$ cat src/rtl/ysyx_23060136_wbu_csr_commit_pkg.sv
// Shared CSR definitions for the WBU commit path: op/state enums, CSR indices, mstatus fields.
package ysyx_23060136_CSR_PKG;

    localparam int CSR_IDX_W = 3;
    localparam int CSR_NUM   = 6;

    typedef enum logic [1:0] {
        CSR_NONE = 2'd0,
        CSR_RW   = 2'd1,
        CSR_RS   = 2'd2,
        CSR_RC   = 2'd3
    } csr_op_t;

    typedef enum logic {
        ST_IDLE  = 1'b0,
        ST_TRAP2 = 1'b1
    } commit_state_t;

    localparam logic [CSR_IDX_W-1:0] CSR_MSTATUS   = 3'd0;
    localparam logic [CSR_IDX_W-1:0] CSR_MTVEC     = 3'd1;
    localparam logic [CSR_IDX_W-1:0] CSR_MEPC      = 3'd2;
    localparam logic [CSR_IDX_W-1:0] CSR_MCAUSE    = 3'd3;
    localparam logic [CSR_IDX_W-1:0] CSR_MVENDORID = 3'd4;
    localparam logic [CSR_IDX_W-1:0] CSR_MARCHID   = 3'd5;

    localparam int MSTATUS_MIE    = 3;
    localparam int MSTATUS_MPIE   = 7;
    localparam int MSTATUS_MPP_LO = 11;
    localparam int MSTATUS_MPP_HI = 12;

endpackage

$ cat src/rtl/ysyx_23060136_wbu_csr_commit_alu.sv
// Combinational read-modify-write value for csrrw/csrrs/csrrc.
module ysyx_23060136_wbu_csr_alu
    import ysyx_23060136_CSR_PKG::*;
#(
    parameter int BITS_W = 64
) (
    input  csr_op_t           op,
    input  logic [BITS_W-1:0] old_val,
    input  logic [BITS_W-1:0] src_val,
    output logic [BITS_W-1:0] new_val
);

    // Select the new CSR value by op
    always_comb begin
        new_val = old_val;
        case (op)
            CSR_RW:  new_val = src_val;
            CSR_RS:  new_val = old_val | src_val;
            CSR_RC:  new_val = old_val & ~src_val;
            default: new_val = old_val;
        endcase
    end

endmodule

$ cat src/rtl/ysyx_23060136_wbu_csr_commit.sv
// WBU-side CSR writer: two write channels, ecall/mret sequencing, PC redirect, rd writeback.
// Optional read-only protection of mvendorid/marchid under YSYX_23060136_CSR_RO_CHECK_EN.
module ysyx_23060136_wbu_csr_commit
    import ysyx_23060136_CSR_PKG::*;
#(
    parameter int               BITS_W       = 64,
    parameter int               CSR_W        = 3,
    parameter logic [BITS_W-1:0] MCAUSE_ECALL = 64'd11
) (
    input  logic              clk,
    input  logic              rst,
    input  logic              WBU_valid,
    output logic              WBU_ready,
    input  logic [1:0]        csr_op,
    input  logic              is_ecall,
    input  logic              is_mret,
    input  logic [CSR_W-1:0]  csr_idx,
    input  logic [BITS_W-1:0] csr_old,
    input  logic [BITS_W-1:0] csr_src,
    input  logic              src_is_zero,
    input  logic [BITS_W-1:0] pc,
    input  logic [BITS_W-1:0] mstatus_in,
    input  logic [BITS_W-1:0] mtvec_in,
    input  logic [BITS_W-1:0] mepc_in,
    output logic              CSRWr_1,
    output logic              CSRWr_2,
    output logic [CSR_W-1:0]  WBU_csr_rd_1,
    output logic [CSR_W-1:0]  WBU_csr_rd_2,
    output logic [BITS_W-1:0] csr_busW_1,
    output logic [BITS_W-1:0] csr_busW_2,
    output logic              rd_valid,
    output logic [BITS_W-1:0] rd_data,
    output logic              redirect_valid,
    output logic [BITS_W-1:0] redirect_pc,
    output logic              ro_err
);

    function automatic logic [BITS_W-1:0] mstatus_trap(input logic [BITS_W-1:0] m);
        logic [BITS_W-1:0] r;
        r = m;
        r[MSTATUS_MPIE] = m[MSTATUS_MIE];
        r[MSTATUS_MIE]  = 1'b0;
        r[MSTATUS_MPP_HI:MSTATUS_MPP_LO] = 2'b11;
        return r;
    endfunction

    function automatic logic [BITS_W-1:0] mstatus_ret(input logic [BITS_W-1:0] m);
        logic [BITS_W-1:0] r;
        r = m;
        r[MSTATUS_MIE]  = m[MSTATUS_MPIE];
        r[MSTATUS_MPIE] = 1'b1;
        r[MSTATUS_MPP_HI:MSTATUS_MPP_LO] = 2'b11;
        return r;
    endfunction

    commit_state_t     state_q, state_d;
    logic              wr1_q, wr1_d, wr2_q, wr2_d;
    logic [CSR_W-1:0]  rd1_q, rd1_d, rd2_q, rd2_d;
    logic [BITS_W-1:0] bus1_q, bus1_d, bus2_q, bus2_d;
    logic              rd_valid_q, rd_valid_d;
    logic [BITS_W-1:0] rd_data_q, rd_data_d;
    logic              redir_q, redir_d;
    logic [BITS_W-1:0] redir_pc_q, redir_pc_d;
    logic              ro_err_q, ro_err_d;
    logic [BITS_W-1:0] mstatus_cap_q, mstatus_cap_d;
    logic [BITS_W-1:0] mtvec_cap_q, mtvec_cap_d;

    logic              accept_s;
    logic              idx_in_range_s;
    logic              ro_hit_s;
    logic              csr_wr_ok_s;
    logic [BITS_W-1:0] alu_new_s;
    csr_op_t           op_s;

    assign op_s           = csr_op_t'(csr_op);
    assign accept_s       = WBU_valid && (state_q == ST_IDLE);
    assign idx_in_range_s = (csr_idx < CSR_W'(CSR_NUM));

`ifdef YSYX_23060136_CSR_RO_CHECK_EN
    assign ro_hit_s = (csr_idx == CSR_W'(CSR_MVENDORID)) || (csr_idx == CSR_W'(CSR_MARCHID));
`else
    assign ro_hit_s = 1'b0;
`endif

    // RS/RC with a zero source is a pure read and must not write
    assign csr_wr_ok_s = ((op_s == CSR_RW) || !src_is_zero) && idx_in_range_s && !ro_hit_s;

    ysyx_23060136_wbu_csr_alu #(.BITS_W(BITS_W)) u_alu (
        .op      (op_s),
        .old_val (csr_old),
        .src_val (csr_src),
        .new_val (alu_new_s)
    );

    // Next-state and next-output computation for the commit FSM
    always_comb begin
        state_d       = state_q;
        wr1_d         = 1'b0;
        wr2_d         = 1'b0;
        rd1_d         = rd1_q;
        rd2_d         = rd2_q;
        bus1_d        = bus1_q;
        bus2_d        = bus2_q;
        rd_valid_d    = 1'b0;
        rd_data_d     = rd_data_q;
        redir_d       = 1'b0;
        redir_pc_d    = redir_pc_q;
        ro_err_d      = 1'b0;
        mstatus_cap_d = mstatus_cap_q;
        mtvec_cap_d   = mtvec_cap_q;
        case (state_q)
            ST_IDLE: begin
                if (accept_s) begin
                    if (is_ecall) begin
                        wr1_d         = 1'b1;
                        rd1_d         = CSR_W'(CSR_MEPC);
                        bus1_d        = pc;
                        wr2_d         = 1'b1;
                        rd2_d         = CSR_W'(CSR_MCAUSE);
                        bus2_d        = MCAUSE_ECALL;
                        mstatus_cap_d = mstatus_in;
                        mtvec_cap_d   = {mtvec_in[BITS_W-1:2], 2'b00};
                        state_d       = ST_TRAP2;
                    end else if (is_mret) begin
                        wr1_d      = 1'b1;
                        rd1_d      = CSR_W'(CSR_MSTATUS);
                        bus1_d     = mstatus_ret(mstatus_in);
                        redir_d    = 1'b1;
                        redir_pc_d = mepc_in;
                    end else if (op_s != CSR_NONE) begin
                        wr1_d      = csr_wr_ok_s;
                        rd1_d      = csr_idx;
                        bus1_d     = alu_new_s;
                        rd_valid_d = 1'b1;
                        rd_data_d  = csr_old;
                        ro_err_d   = ro_hit_s;
                    end else begin
                        state_d = ST_IDLE;
                    end
                end else begin
                    state_d = ST_IDLE;
                end
            end
            ST_TRAP2: begin
                wr1_d      = 1'b1;
                rd1_d      = CSR_W'(CSR_MSTATUS);
                bus1_d     = mstatus_trap(mstatus_cap_q);
                redir_d    = 1'b1;
                redir_pc_d = mtvec_cap_q;
                state_d    = ST_IDLE;
            end
            default: state_d = ST_IDLE;
        endcase
    end

    // State and output registers with synchronous reset
    always_ff @(posedge clk) begin
        if (rst) begin
            state_q       <= ST_IDLE;
            wr1_q         <= 1'b0;
            wr2_q         <= 1'b0;
            rd1_q         <= {CSR_W{1'b0}};
            rd2_q         <= {CSR_W{1'b0}};
            bus1_q        <= {BITS_W{1'b0}};
            bus2_q        <= {BITS_W{1'b0}};
            rd_valid_q    <= 1'b0;
            rd_data_q     <= {BITS_W{1'b0}};
            redir_q       <= 1'b0;
            redir_pc_q    <= {BITS_W{1'b0}};
            ro_err_q      <= 1'b0;
            mstatus_cap_q <= {BITS_W{1'b0}};
            mtvec_cap_q   <= {BITS_W{1'b0}};
        end else begin
            state_q       <= state_d;
            wr1_q         <= wr1_d;
            wr2_q         <= wr2_d;
            rd1_q         <= rd1_d;
            rd2_q         <= rd2_d;
            bus1_q        <= bus1_d;
            bus2_q        <= bus2_d;
            rd_valid_q    <= rd_valid_d;
            rd_data_q     <= rd_data_d;
            redir_q       <= redir_d;
            redir_pc_q    <= redir_pc_d;
            ro_err_q      <= ro_err_d;
            mstatus_cap_q <= mstatus_cap_d;
            mtvec_cap_q   <= mtvec_cap_d;
        end
    end

    assign WBU_ready      = (state_q == ST_IDLE);
    assign CSRWr_1        = wr1_q;
    assign CSRWr_2        = wr2_q;
    assign WBU_csr_rd_1   = rd1_q;
    assign WBU_csr_rd_2   = rd2_q;
    assign csr_busW_1     = bus1_q;
    assign csr_busW_2     = bus2_q;
    assign rd_valid       = rd_valid_q;
    assign rd_data        = rd_data_q;
    assign redirect_valid = redir_q;
    assign redirect_pc    = redir_pc_q;
    assign ro_err         = ro_err_q;

endmodule
$ cat config.mk
export PLATFORM = asap7
export DESIGN_NAME = ysyx_23060136_wbu_csr_commit
export DESIGN_NICKNAME = d
export VERILOG_FILES = /design/src/rtl/ysyx_23060136_wbu_csr_commit_pkg.sv /design/src/rtl/ysyx_23060136_wbu_csr_commit_alu.sv /design/src/rtl/ysyx_23060136_wbu_csr_commit.sv
export SDC_FILE = /design/constraint.sdc
export NUM_CORES = 1
export LEC_CHECK = 0
export BUFFER_PORTS_ARGS = -buffer_cell BUFx2_ASAP7_75t_R
export CAP_MARGIN = 20
export CORE_ASPECT_RATIO = 1.5
export CORE_MARGIN = 1.2
export CORE_UTILIZATION = 44
export CORNER = WC
export DETAILED_ROUTE_END_ITERATION = 8
export PLACE_DENSITY = 0.7
export SLEW_MARGIN = 20
export SYNTH_ARGS = -nofsm -noshare
export SYNTH_HDL_FRONTEND = slang
export SYNTH_SLANG_ARGS = --single-unit
$ cat constraint.sdc
# times in ps, capacitances in fF
create_clock -name clk -period 600 [get_ports clk]
set_clock_uncertainty 10 [all_clocks]
set_input_delay 90 -clock clk [delete_from_list [all_inputs] [get_ports clk]]
set_output_delay 90 -clock clk [all_outputs]
set_load 2 [all_outputs]
Word-level counts from Yosys, hierarchy flattened --
Index checks and enable logic that the tools add are counted.
Cells by class: equal/unequal tests 7, mux-type cells 28, bitwise logic cells 7, reductions and logical operators 11, $lt $le $gt $ge 1
Operators by type and width (number):
- 2-to-1 mux 64 bit | 7
- one-hot mux 64 bit (2 select lines) | 2
- one-hot mux 64 bit (3 select lines) | 1
- AND 64 bit | 1
- inverter 64 bit | 1
- OR 64 bit | 1
- 2-to-1 mux 3 bit | 4
- 2-to-1 mux 1 bit | 10
- one-hot mux 1 bit (2 select lines) | 3
- one-hot mux 3 bit (2 select lines) | 1
- AND reduction 3 bit | 2
- AND reduction 5 bit | 1
- OR reduction 5 bit | 1
- equality test 2 bit (second input constant) | 2
- != test 2 x 1 -> 1 bit (second input constant) | 2
- != test 4 x 1 -> 1 bit (second input constant) | 1
- inverter 1 bit | 4
- less-than comparator 3 bit (second input constant) | 1
- equality test 2 x 1 -> 1 bit (second input constant) | 1
- logical AND 1 bit | 2
- != test 2 bit (second input constant) | 1
- AND reduction 2 bit | 1
- nonzero test 2 bit | 1
- OR reduction 2 bit | 1
- 2 further kinds | 2
Word-level totals: input bits 395, register bits 328, output and inout bits 268

Longest topological paths before layout --
Gate-level depths: netlist of run 1.
depth after elaboration 8, depth in mapped cells 9

Cells and area by module --
From an unflattened synthesis of run 1, not the netlist that was laid out.
Second synthesis, totals: cell total of the unflattened synthesis 2388, area total of the unflattened synthesis 292.242 µm²
By module, submodules not included:
- ysyx_23060136_wbu_csr_commit | area each 249.989 µm², instances 1, sequential area each 94.187 µm², cells each 1975
- ysyx_23060136_wbu_csr_alu | area each 42.253 µm², instances 1, sequential area each 0.000 µm², cells each 413

Worst setup path before layout of run 1 --
OpenSTA, ideal clock, no wires.
path type register -> register, start register CSRWr_2 (netlist name), end register mstatus_cap_q[35], path slack 155.2 ps, stages on the path, launching flop included 9, clock period less this slack 444.8 ps, library setup time 27.6 ps, data required time 562.4 ps, arrival time 407.3 ps, path through DFFHQNx1 -> BUFx3 -> NAND2x1 -> OR2x2 -> BUFx2 -> BUFx2 -> BUFx2 -> OA211x2 -> BUFx2
RTL lines:
- end signal: assignment | RTL line ysyx_23060136_wbu_csr_commit.sv:171 | mstatus_cap_q <= {BITS_W{1'b0}};
- end signal: assignment | RTL line ysyx_23060136_wbu_csr_commit.sv:186 | mstatus_cap_q <= mstatus_cap_d;
- end: declaration | RTL line ysyx_23060136_wbu_csr_commit.sv:65 | logic [BITS_W-1:0] mstatus_cap_q, mstatus_cap_d;

==> results of run 1 <==
[placed cells by master (no fill, tap or decap), drive strengths merged, types with 2 or more instances in the layout]
| cell type | netlist | routed |
|---|---|---|
| OAI22 | 29 | 29 |
| DFFHQN | 323 | 323 |
| AOI22 | 30 | 30 |
| BUF | 473 | 847 |
| NAND2 | 255 | 255 |
| AND2 | 36 | 36 |
| AO221 | 33 | 33 |
| OAI21 | 63 | 63 |
| NOR2 | 5 | 5 |
| AO22 | 33 | 33 |
| OR2 | 3 | 3 |
| AOI211 | 92 | 92 |
| AND3 | 33 | 33 |
| AO21 | 66 | 66 |
| AND4 | 2 | 2 |
| OA21 | 2 | 2 |
| AOI21 | 2 | 2 |
| INV | 267 | 270 |
| AO32 | 36 | 36 |
| TIELO | 1 | 63 |
| OR3 | 2 | 2 |
| OA211 | 313 | 313 |
[routing by layer]
layer  vias to the layer above  routed length, um  GRT usage (%)
M1                        7746                  -              -
M2                       11108               2690           26.6
M3                        1721               3420           23.2
M4                         309               1040           5.24
M5                           0                385           3.69
M6                           0                  0              0
M7                           -                  0              0
[area by class of cell]
type	instances	area [um2]
clock buffer	25	6.53
clock inverter	4	0.583
fill	2885	281
inverter	267	11.8
multi-input combinational	1038	118
sequential	323	94.2
tap	218	6.36
tie	63	2.76
timing repair buffer	822	61.7
[power groups by stage]
| stage | clock network, mW | registers, mW | logic, mW |
|---|---|---|---|
| after floorplan | 0 | 0.585 | 0.218 |
| after global placement | 0 | 0.587 | 0.270 |
| after detailed placement | 0 | 0.588 | 0.273 |
| after CTS | 0.360 | 0.572 | 0.285 |
| after global routing | 0.375 | 0.574 | 0.304 |
| final | 0.356 | 0.572 | 0.289 |
[sequential cells by signal (all words and copies together), names as in the netlist]
name            flops
mtvec_cap_q        62
rd_data            64
CSRWr_2             1
csr_busW_2          1
redirect_valid      1
redirect_pc        64
rd_valid            1
WBU_csr_rd_1        3
csr_busW_1         64
mstatus_cap_q      61
CSRWr_1             1
[cells by family (layout without fill, tap and decap cells)]
group / Yosys count / count (layout)
XOR/XNOR: 2 / 2
AND/OR/NAND/NOR: 337 / 337
flip-flops: 323 / 323
buffers and inverters: 740 / 1118
other: 1 / 63
AO/OA/AOI/OAI: 699 / 699
[stage by stage]
| stage | util (%) | hold WS [ps] | std cells | setup WS, ps | instance area [um2] |
|---|---|---|---|---|---|
| final | 51.8 | 6.10 | 2760 | 47.1 | 302 |
| after global routing | 51.8 | 0.0488 | 2760 | 26.8 | 302 |
| after CTS | 51.1 | 0.0201 | 2707 | 35.7 | 298 |
| after detailed placement | 48.4 | 73.6 | 2560 | 85.1 | 282 |
| after global placement | 48.4 | 71.4 | 2558 | 91.6 | 282 |
| after floorplan | - | 66.8 | 2164 | 155 | 263 |
[final timing paths]
| kind | start | endpoint | cells after the start |
|---|---|---|---|
| max | CSRWr_2 | WBU_ready | 2 |
| min | csr_old[52] | rd_data[52] | 2 |
| max reg2reg | CSRWr_2 | mtvec_cap_q[32] | 6 |
| min reg2reg | csr_busW_2[0] | csr_busW_2[0] | 1 |
==> reports/results.ini, run 1 <==
[status]
outcome=finished clean

[logic_synthesis]
yosysMostFrequentCell=BUFx2
netlist_area_um2=261
synth_fa_ha_area_share_pct=0
ys_seq_area_share_pct=36.1
synth_comb_area_leader=compound AO/OA/AOI/OAI gates
synthCells=2102
synth_seq_cells=323
ys.warnings.count=1
async_flop_share_pct=0
synth.distinct_cells=31
synth_top_cell_by_area=DFFHQNx1
synth_commonest_cells=BUFx2, DFFHQNx1, OA211x2, INVx1, NAND2x1
synth_simple_gate_area_share_pct=11.3
synthFlopType=DFFHQNx1
synth_xor_area_share_pct=0.123
synth_area_per_cell_um2=0.124
synth_compound_area_share_pct=33.8
synth_area_leaders=DFFHQNx1, OA211x2, BUFx2
synth_top_area_share_pct=36.1

[timing]
layout_min_cycle_time_ps=553
fin_crit_sh_pct=92.2
fin_setup_tns_ps=0
fmax_ghz=1.81
rsz0062_at_grt=false
hold_violations=0
relSlewSlack_pct=25.3
setup_viol=0
finalMaxSlewViolations=0
worst_pin_slew_ps=239

[floorplanning]
die_w_um=22.3
start_util_pct=44.7
die_h_um=32.2
die-area_um2=717
io_pins=663
core_area_um2=583
fp-row-count=109

[power]
power_mw=1.22
clockPowerShare_pct=29.2
p_per_area_mw_per_mm2=4030
intPower_mw=0.872
combPwrFrac_pct=23.8
power_frac_seq_pct=47.0
p_leak_nw=3510
switching_share_pct=28.1
vdd_drop_max_v=0.00228
p_switching_mw=0.342

[setup_path]
crit_slowest_cell=DFFHQNx3
critPathMaxStageDelay_ps=141
crit_chain=BUFx5 > BUFx2
crit_buf_inv=2
cp_data_arrival_time_ps=453
start_kind=flip-flop
end_kind=output port
rrSetupSlack_ps=102
worstPathRequired_ps=500
path_max_fanout=69
critical_path.top_delay_family=buffers and inverters
crit_type=flip-flop to output port

[clocking]
clockBufferDepth=3
h-tree-depth=1
cts_setup_buffers=0
clock_sinks=323
clockRootBuffer=BUFx8
clk_pin_slew_ps=25
ctsResizeCount=0
cts_buffers=18
clock_latency_ps=127
hold_buffers=118
cts_tree=done

[hold_path]
hold_path.class=input pin to flip-flop

[flow_run]
maxCapViolCount=0

[grt]
grtUsageTotal_pct=12.0
gr-total-overflow=0
grt_pass1_vias=19175
grt_max_degree=70
grt_pass1_wl_mm=11.1

[cells_and_area]
antennaDiodeCount=0
final_nets=2928
syn_to_final_growth_pct=15.9
drive_above_1_share_pct=47.8

[drt]
wire_per_inst_um=2.73
dr_total_vias=20884
drtPass1Iterations=5
vias_per_cell=7.57
post-route-drc-count=0
wl_mm=7.54
ant_nets=0
drt-initial-drc-count=428

[place]
gp_congestion=0.577
portBuffers=595
hpwlAfterDp_mm=5.41

Note: power is estimated with default switching activity, not from simulation.
==> run 2, diff against run 1 <==
--- a/config.mk
+++ b/config.mk
@@ -5,6 +5,7 @@
 export SDC_FILE = /design/constraint.sdc
 export NUM_CORES = 1
 export LEC_CHECK = 0
+export ABC_AREA = 1
 export BUFFER_PORTS_ARGS = -buffer_cell BUFx2_ASAP7_75t_R
 export CAP_MARGIN = 20
 export CORE_ASPECT_RATIO = 1.5
@@ -13,7 +14,6 @@
 export CORNER = WC
 export DETAILED_ROUTE_END_ITERATION = 8
 export PLACE_DENSITY = 0.7
-export SLEW_MARGIN = 20
 export SYNTH_ARGS = -nofsm -noshare
 export SYNTH_HDL_FRONTEND = slang
 export SYNTH_SLANG_ARGS = --single-unit
==> run 2 against run 1 <==
Compared with the run above: power up 3.8%; routed wire length up 3.1%; synthesized cell count up 7.4%; cell count up 11%; first-iteration DRC count down 0.93%; via count up 2.5%; global-route usage up 0.32 points; maximum frequency down 5.0%; sequential cell count unchanged; final area up 5.5%; critical path depth unchanged; clock power up 6.5%.
==> reports/results.ini, run 2 <==
[place]
dpl_worst_slack_ps=38.4
hpwlAfterDp_mm=5.80
portBuffers=595
gp_congestion=0.582
placed_cell_area_um2=300

[cells_and_area]
drive_above_1_share_pct=37.0
syn_to_final_growth_pct=19.5
final_nets=3218
design_area_um2=319
layout_commonest_cell=BUFx2
antennaDiodeCount=0
fillers=3046
mostFrequentLayoutCells=BUFx2, DFFHQNx1, INVx1

[setup_path]
cp_data_arrival_time_ps=482
worstPathRequired_ps=500
crit_type=flip-flop to output port
end_kind=output port
crit_slowest_cell=DFFHQNx3
start_kind=flip-flop
rrSetupSlack_ps=31
critPathMaxStageDelay_ps=137
crit_chain=BUFx4 > BUFx2
path_max_fanout=45

[logic_synthesis]
ys_seq_area_share_pct=35.3
synth_commonest_cells=DFFHQNx1, INVx1, AOI21x1, AO21x1, NAND2x1
async_flop_share_pct=0
synth_top_area_share_pct=35.3
synth_top_cell_by_area=DFFHQNx1
netlist_area_um2=267
synth_area_leaders=DFFHQNx1, AOI21x1, AO21x1
synthCells=2257
yosysMostFrequentCell=DFFHQNx1
synthFlopType=DFFHQNx1
ys.warnings.count=1
synth.distinct_cells=25
synth_area_per_cell_um2=0.118
synth_seq_cells=323

[drt]
vias_per_cell=7.01
ant_nets=0
wire_per_inst_um=2.54
wl_m2_mm=2.71
wl_mm=7.77
drtPass1Iterations=4
route.m3.wl_mm=3.56
wl_m4_mm=1.16
post-route-drc-count=0
drt-initial-drc-count=424
dr_total_vias=21416

[floorplanning]
die_w_um=22.5
start_util_pct=44.4
die_h_um=32.6
io_pins=663
die-area_um2=733
fp-row-count=111
core_area_um2=600

[grt]
grt_pass1_vias=20122
grt_pass1_wl_mm=11.6
gr-total-overflow=0
grt_max_degree=77
grtUsageTotal_pct=12.3

[timing]
worst_pin_slew_ps=299
layout_min_cycle_time_ps=582
fin_setup_tns_ps=0
rsz0062_at_grt=false
setup_viol=0
finalMaxSlewViolations=0
hold_violations=0
fin_crit_sh_pct=97.0
relSlewSlack_pct=6.49
setup_ws_ps=17.9
fmax_ghz=1.72

[clocking]
clock_sinks=323
cts_setup_buffers=0
clk_pin_slew_ps=28
clock_latency_ps=128
cts_buffers=19
clockRootBuffer=BUFx8
clockBufferDepth=3
h-tree-depth=1
cts_tree=done

[power]
vdd_drop_max_v=0.00188
p_per_area_mw_per_mm2=3960
p_leak_nw=3710

[flow_run]
maxCapViolCount=0

[status]
outcome=finished clean

[hold_path]
hold_path.class=input pin to flip-flop

-- run 2: changes by cell type in the layout (fill, tap and decap cells not counted), sizes merged, moves of 50 or more --
cell / before / now
AOI211: 92 / 32
OA211: 313 / 70
AOI21: 2 / 256
OAI21: 63 / 156
NAND2: 255 / 205
NOR2: 5 / 165
OA21: 2 / 109
AO21: 66 / 225
-- run 2: kinds of logic (layout without fill, tap and decap cells) --
kind of cell	after synthesis	in the layout	synth area share (%)
flip-flops	323	323	35.3
buffers and inverters	615	1131	14.4
other	1	63	0.0164
XOR/XNOR	1	1	0.0601
AND/OR/NAND/NOR	463	463	15.2
AO/OA/AOI/OAI	854	854	35.0
-- run 2: worst max-delay path: cells and delay by family, from the launching register on --
kind	cells	cell delay, ps
buf+inv	2	179
flops	1	137
-- run 2: what timing repair did --
item / CTS / global route
hold endpoints to repair: 153 / 0
pin swaps: 0 / 0
setup endpoints to repair: 1 / 1
hold buffers: 153 / 0
gates resized for setup: 0 / 1
-- run 2: metal layers --
metal  GRT usage [%]  part of all wire (%)  up-vias
M1                 -                     -     8257
M2              26.8                    35    11271
M3              24.1                    46     1606
M4              5.92                    15      282
M5              3.44                   4.4        0
M6                 0                     0        0
M7                 0                     0        -
-- run 2: worst paths after layout --
kind	end	startpoint	depth (start not counted)
setup / recovery	WBU_ready	CSRWr_2	2
hold / removal	rd_data[18]	csr_old[18]	4
setup reg to reg	csr_busW_1[25]	CSRWr_2	6
hold reg to reg	redirect_pc[18]	redirect_pc[18]	1
-- run 2: layout make-up --
| cell class | instances | area (um2) | share of cell area (%) |
|---|---|---|---|
| flip-flops and latches | 323 | 94.2 | 29.6 |
| tie cells | 63 | 2.76 | 0.864 |
| multi-input cells | 1318 | 134 | 42.1 |
| repair buffers | 793 | 59.3 | 18.6 |
| inverters | 305 | 13.8 | 4.32 |
| well taps | 222 | 6.47 | 2.03 |
| clock inverters | 8 | 1.44 | 0.453 |
| clock buffers | 25 | 6.72 | 2.11 |
-- run 2: through the flow --
step / cells / hold WS [ps] / util [%] / total power [mW]
floorplan: 2319 / 65.5 / - / 0.813
global placement: 2872 / 67.4 / 49.9 / 0.883
detailed placement: 2872 / 68.3 / 49.9 / 0.886
CTS: 3057 / 1.26 / 53.1 / 1.27
global route: 3057 / 0.230 / 53.1 / 1.30
finish: 3057 / 6.54 / 53.1 / 1.26
-- run 2: power breakdown --
group / internal [mW] / leakage (nW) / switching [mW]
registers: 0.548 / 881 / 0.0217
logic: 0.141 / 2670 / 0.170
clock network: 0.192 / 159 / 0.187
total: 0.881 / 3710 / 0.379
==> run 3, diff against run 2 <==
--- a/config.mk
+++ b/config.mk
@@ -5,7 +5,6 @@
 export SDC_FILE = /design/constraint.sdc
 export NUM_CORES = 1
 export LEC_CHECK = 0
-export ABC_AREA = 1
 export BUFFER_PORTS_ARGS = -buffer_cell BUFx2_ASAP7_75t_R
 export CAP_MARGIN = 20
 export CORE_ASPECT_RATIO = 1.5
==> run 3 against run 2 <==
Compared with the run above: count of clock-buffer cells in the layout up 3; maximum frequency up 6.8%; via count down 3.6%; largest power group unchanged; sequential cell count unchanged; sequential share of layout area up 1.6 points; die area down 2.1%; cell count down 9.7%; setup slack better by 37 ps.
==> reports/results.ini, run 3 (synthesis results as in run 1) <==
[status]
outcome=finished clean

[timing]
relSlewSlack_pct=17.2
layout_min_cycle_time_ps=545
fin_setup_tns_ps=0
setup_viol=0
setup_ws_ps=55.2
hold_violations=0
finalMaxSlewViolations=0
worst_pin_slew_ps=265
rsz0062_at_grt=false
timing.hold.ws_ps=5.59
fmax_ghz=1.84
fin_crit_sh_pct=90.8

[power]
p_per_area_mw_per_mm2=4140
vdd_drop_max_v=0.00209
p_leak_nw=3530

[grt]
grtUsageTotal_pct=12.0
grt_pass1_vias=19122
grt_max_degree=70
gr-total-overflow=0
grt_pass1_wl_mm=11.1

[clocking]
clock_sinks=323
cts_buffers=18
clock_latency_ps=127
clk_pin_slew_ps=25
h-tree-depth=1
clockBufferDepth=3
cts_tree=done
clockRootBuffer=BUFx8

[setup_path]
rr_worst_depth=6
timing.rr.start=CSRWr_2
end_kind=output port
crit_end=WBU_ready
worstPathRequired_ps=500
start_kind=flip-flop
cp_data_arrival_time_ps=445
startpoint=CSRWr_2
rrSetupSlack_ps=100
crit_type=flip-flop to output port
rr_endpoint=mtvec_cap_q[24]
path_max_fanout=69

[floorplanning]
die_w_um=22.3
fp-row-count=109
start_util_pct=44.7
die-area_um2=717
core_area_um2=583
die_h_um=32.2
io_pins=663

[drt]
vias_per_cell=7.48
post-route-drc-count=0
wire_per_inst_um=2.72
wl_m2_mm=2.72
dr_total_vias=20648
drtPass1Iterations=6
wl_m4_um=988
ant_nets=0
wl_mm=7.51
route.m3.wl_mm=3.41
drt-initial-drc-count=477

[hold_path]
hold_path.class=input pin to flip-flop

[cells_and_area]
layout_commonest_cell=BUFx2
fin_util_pct=51.9
syn_to_final_growth_pct=16.2
mostFrequentLayoutCells=BUFx2, DFFHQNx1, OA211x2
antennaDiodeCount=0
stdcell_count=2760
drive_above_1_share_pct=47.8
final_nets=2928

[flow_run]
maxCapViolCount=0

[place]
gp_congestion=0.577
hpwlAfterDp_mm=5.40
portBuffers=595
dpl_worst_slack_ps=86.3
post-place-cells=2558

## run 3: per-layer routing
metal | share of wire (%) | vias up | GRT usage, %
M1 | - | 7746 | -
M2 | 36 | 10886 | 26.6
M3 | 45 | 1689 | 23.3
M4 | 13 | 325 | 5.10
M5 | 5.2 | 2 | 3.79
M6 | 0.040 | 0 | 0
M7 | 0 | - | 0
## run 3: worst min path at each step
| stage | end | cells past startpoint | from |
|---|---|---|---|
| after floorplan | csr_busW_2[0] | 1 | csr_busW_2[0] |
| after global placement | csr_busW_2[0] | 1 | csr_busW_2[0] |
| after detailed placement | csr_busW_2[0] | 1 | csr_busW_2[0] |
| after CTS | mtvec_cap_q[61] | 2 | mtvec_in[61] |
| after global routing | rd_data[59] | 2 | csr_old[59] |
| final | redirect_pc[28] | 2 | rst |
## run 3: power by group
| group | switching [mW] | total [mW] | leakage, nW | internal [mW] |
|---|---|---|---|---|
| Sequential | 0.0216 | 0.572 | 882 | 0.549 |
| Combinational | 0.144 | 0.289 | 2480 | 0.143 |
| Clock | 0.177 | 0.392 | 170 | 0.215 |
## run 3: repair_timing
action / in CTS / in global routing
hold buffers: 128 / 45
resized for setup: 0 / 0
setup buffers: 0 / 0
endpoints found under the hold margin: 128 / 45
## run 3: layout make-up
type	instances	area, um2
Sequential cell	323	94.2
Tap cell	218	6.36
Clock inverter	1	0.321
Tie cell	63	2.76
Timing Repair Buffer	822	61.5
Multi-Input combinational cell	1038	118
Clock buffer	28	7.76
Fill cell	2856	280
Inverter	267	11.8
## run 3: critical path, stage by stage (launching register included)
cell	delay [ps]
DFFHQNx3	141
BUFx5	101
BUFx2	67
## run 3: per-stage QoR
step	power, mW	instance area, um2
after global routing	1.29	303
after CTS	1.25	300
final	1.25	303
after floorplan	0.803	263
after global placement	0.858	282
after detailed placement	0.860	282
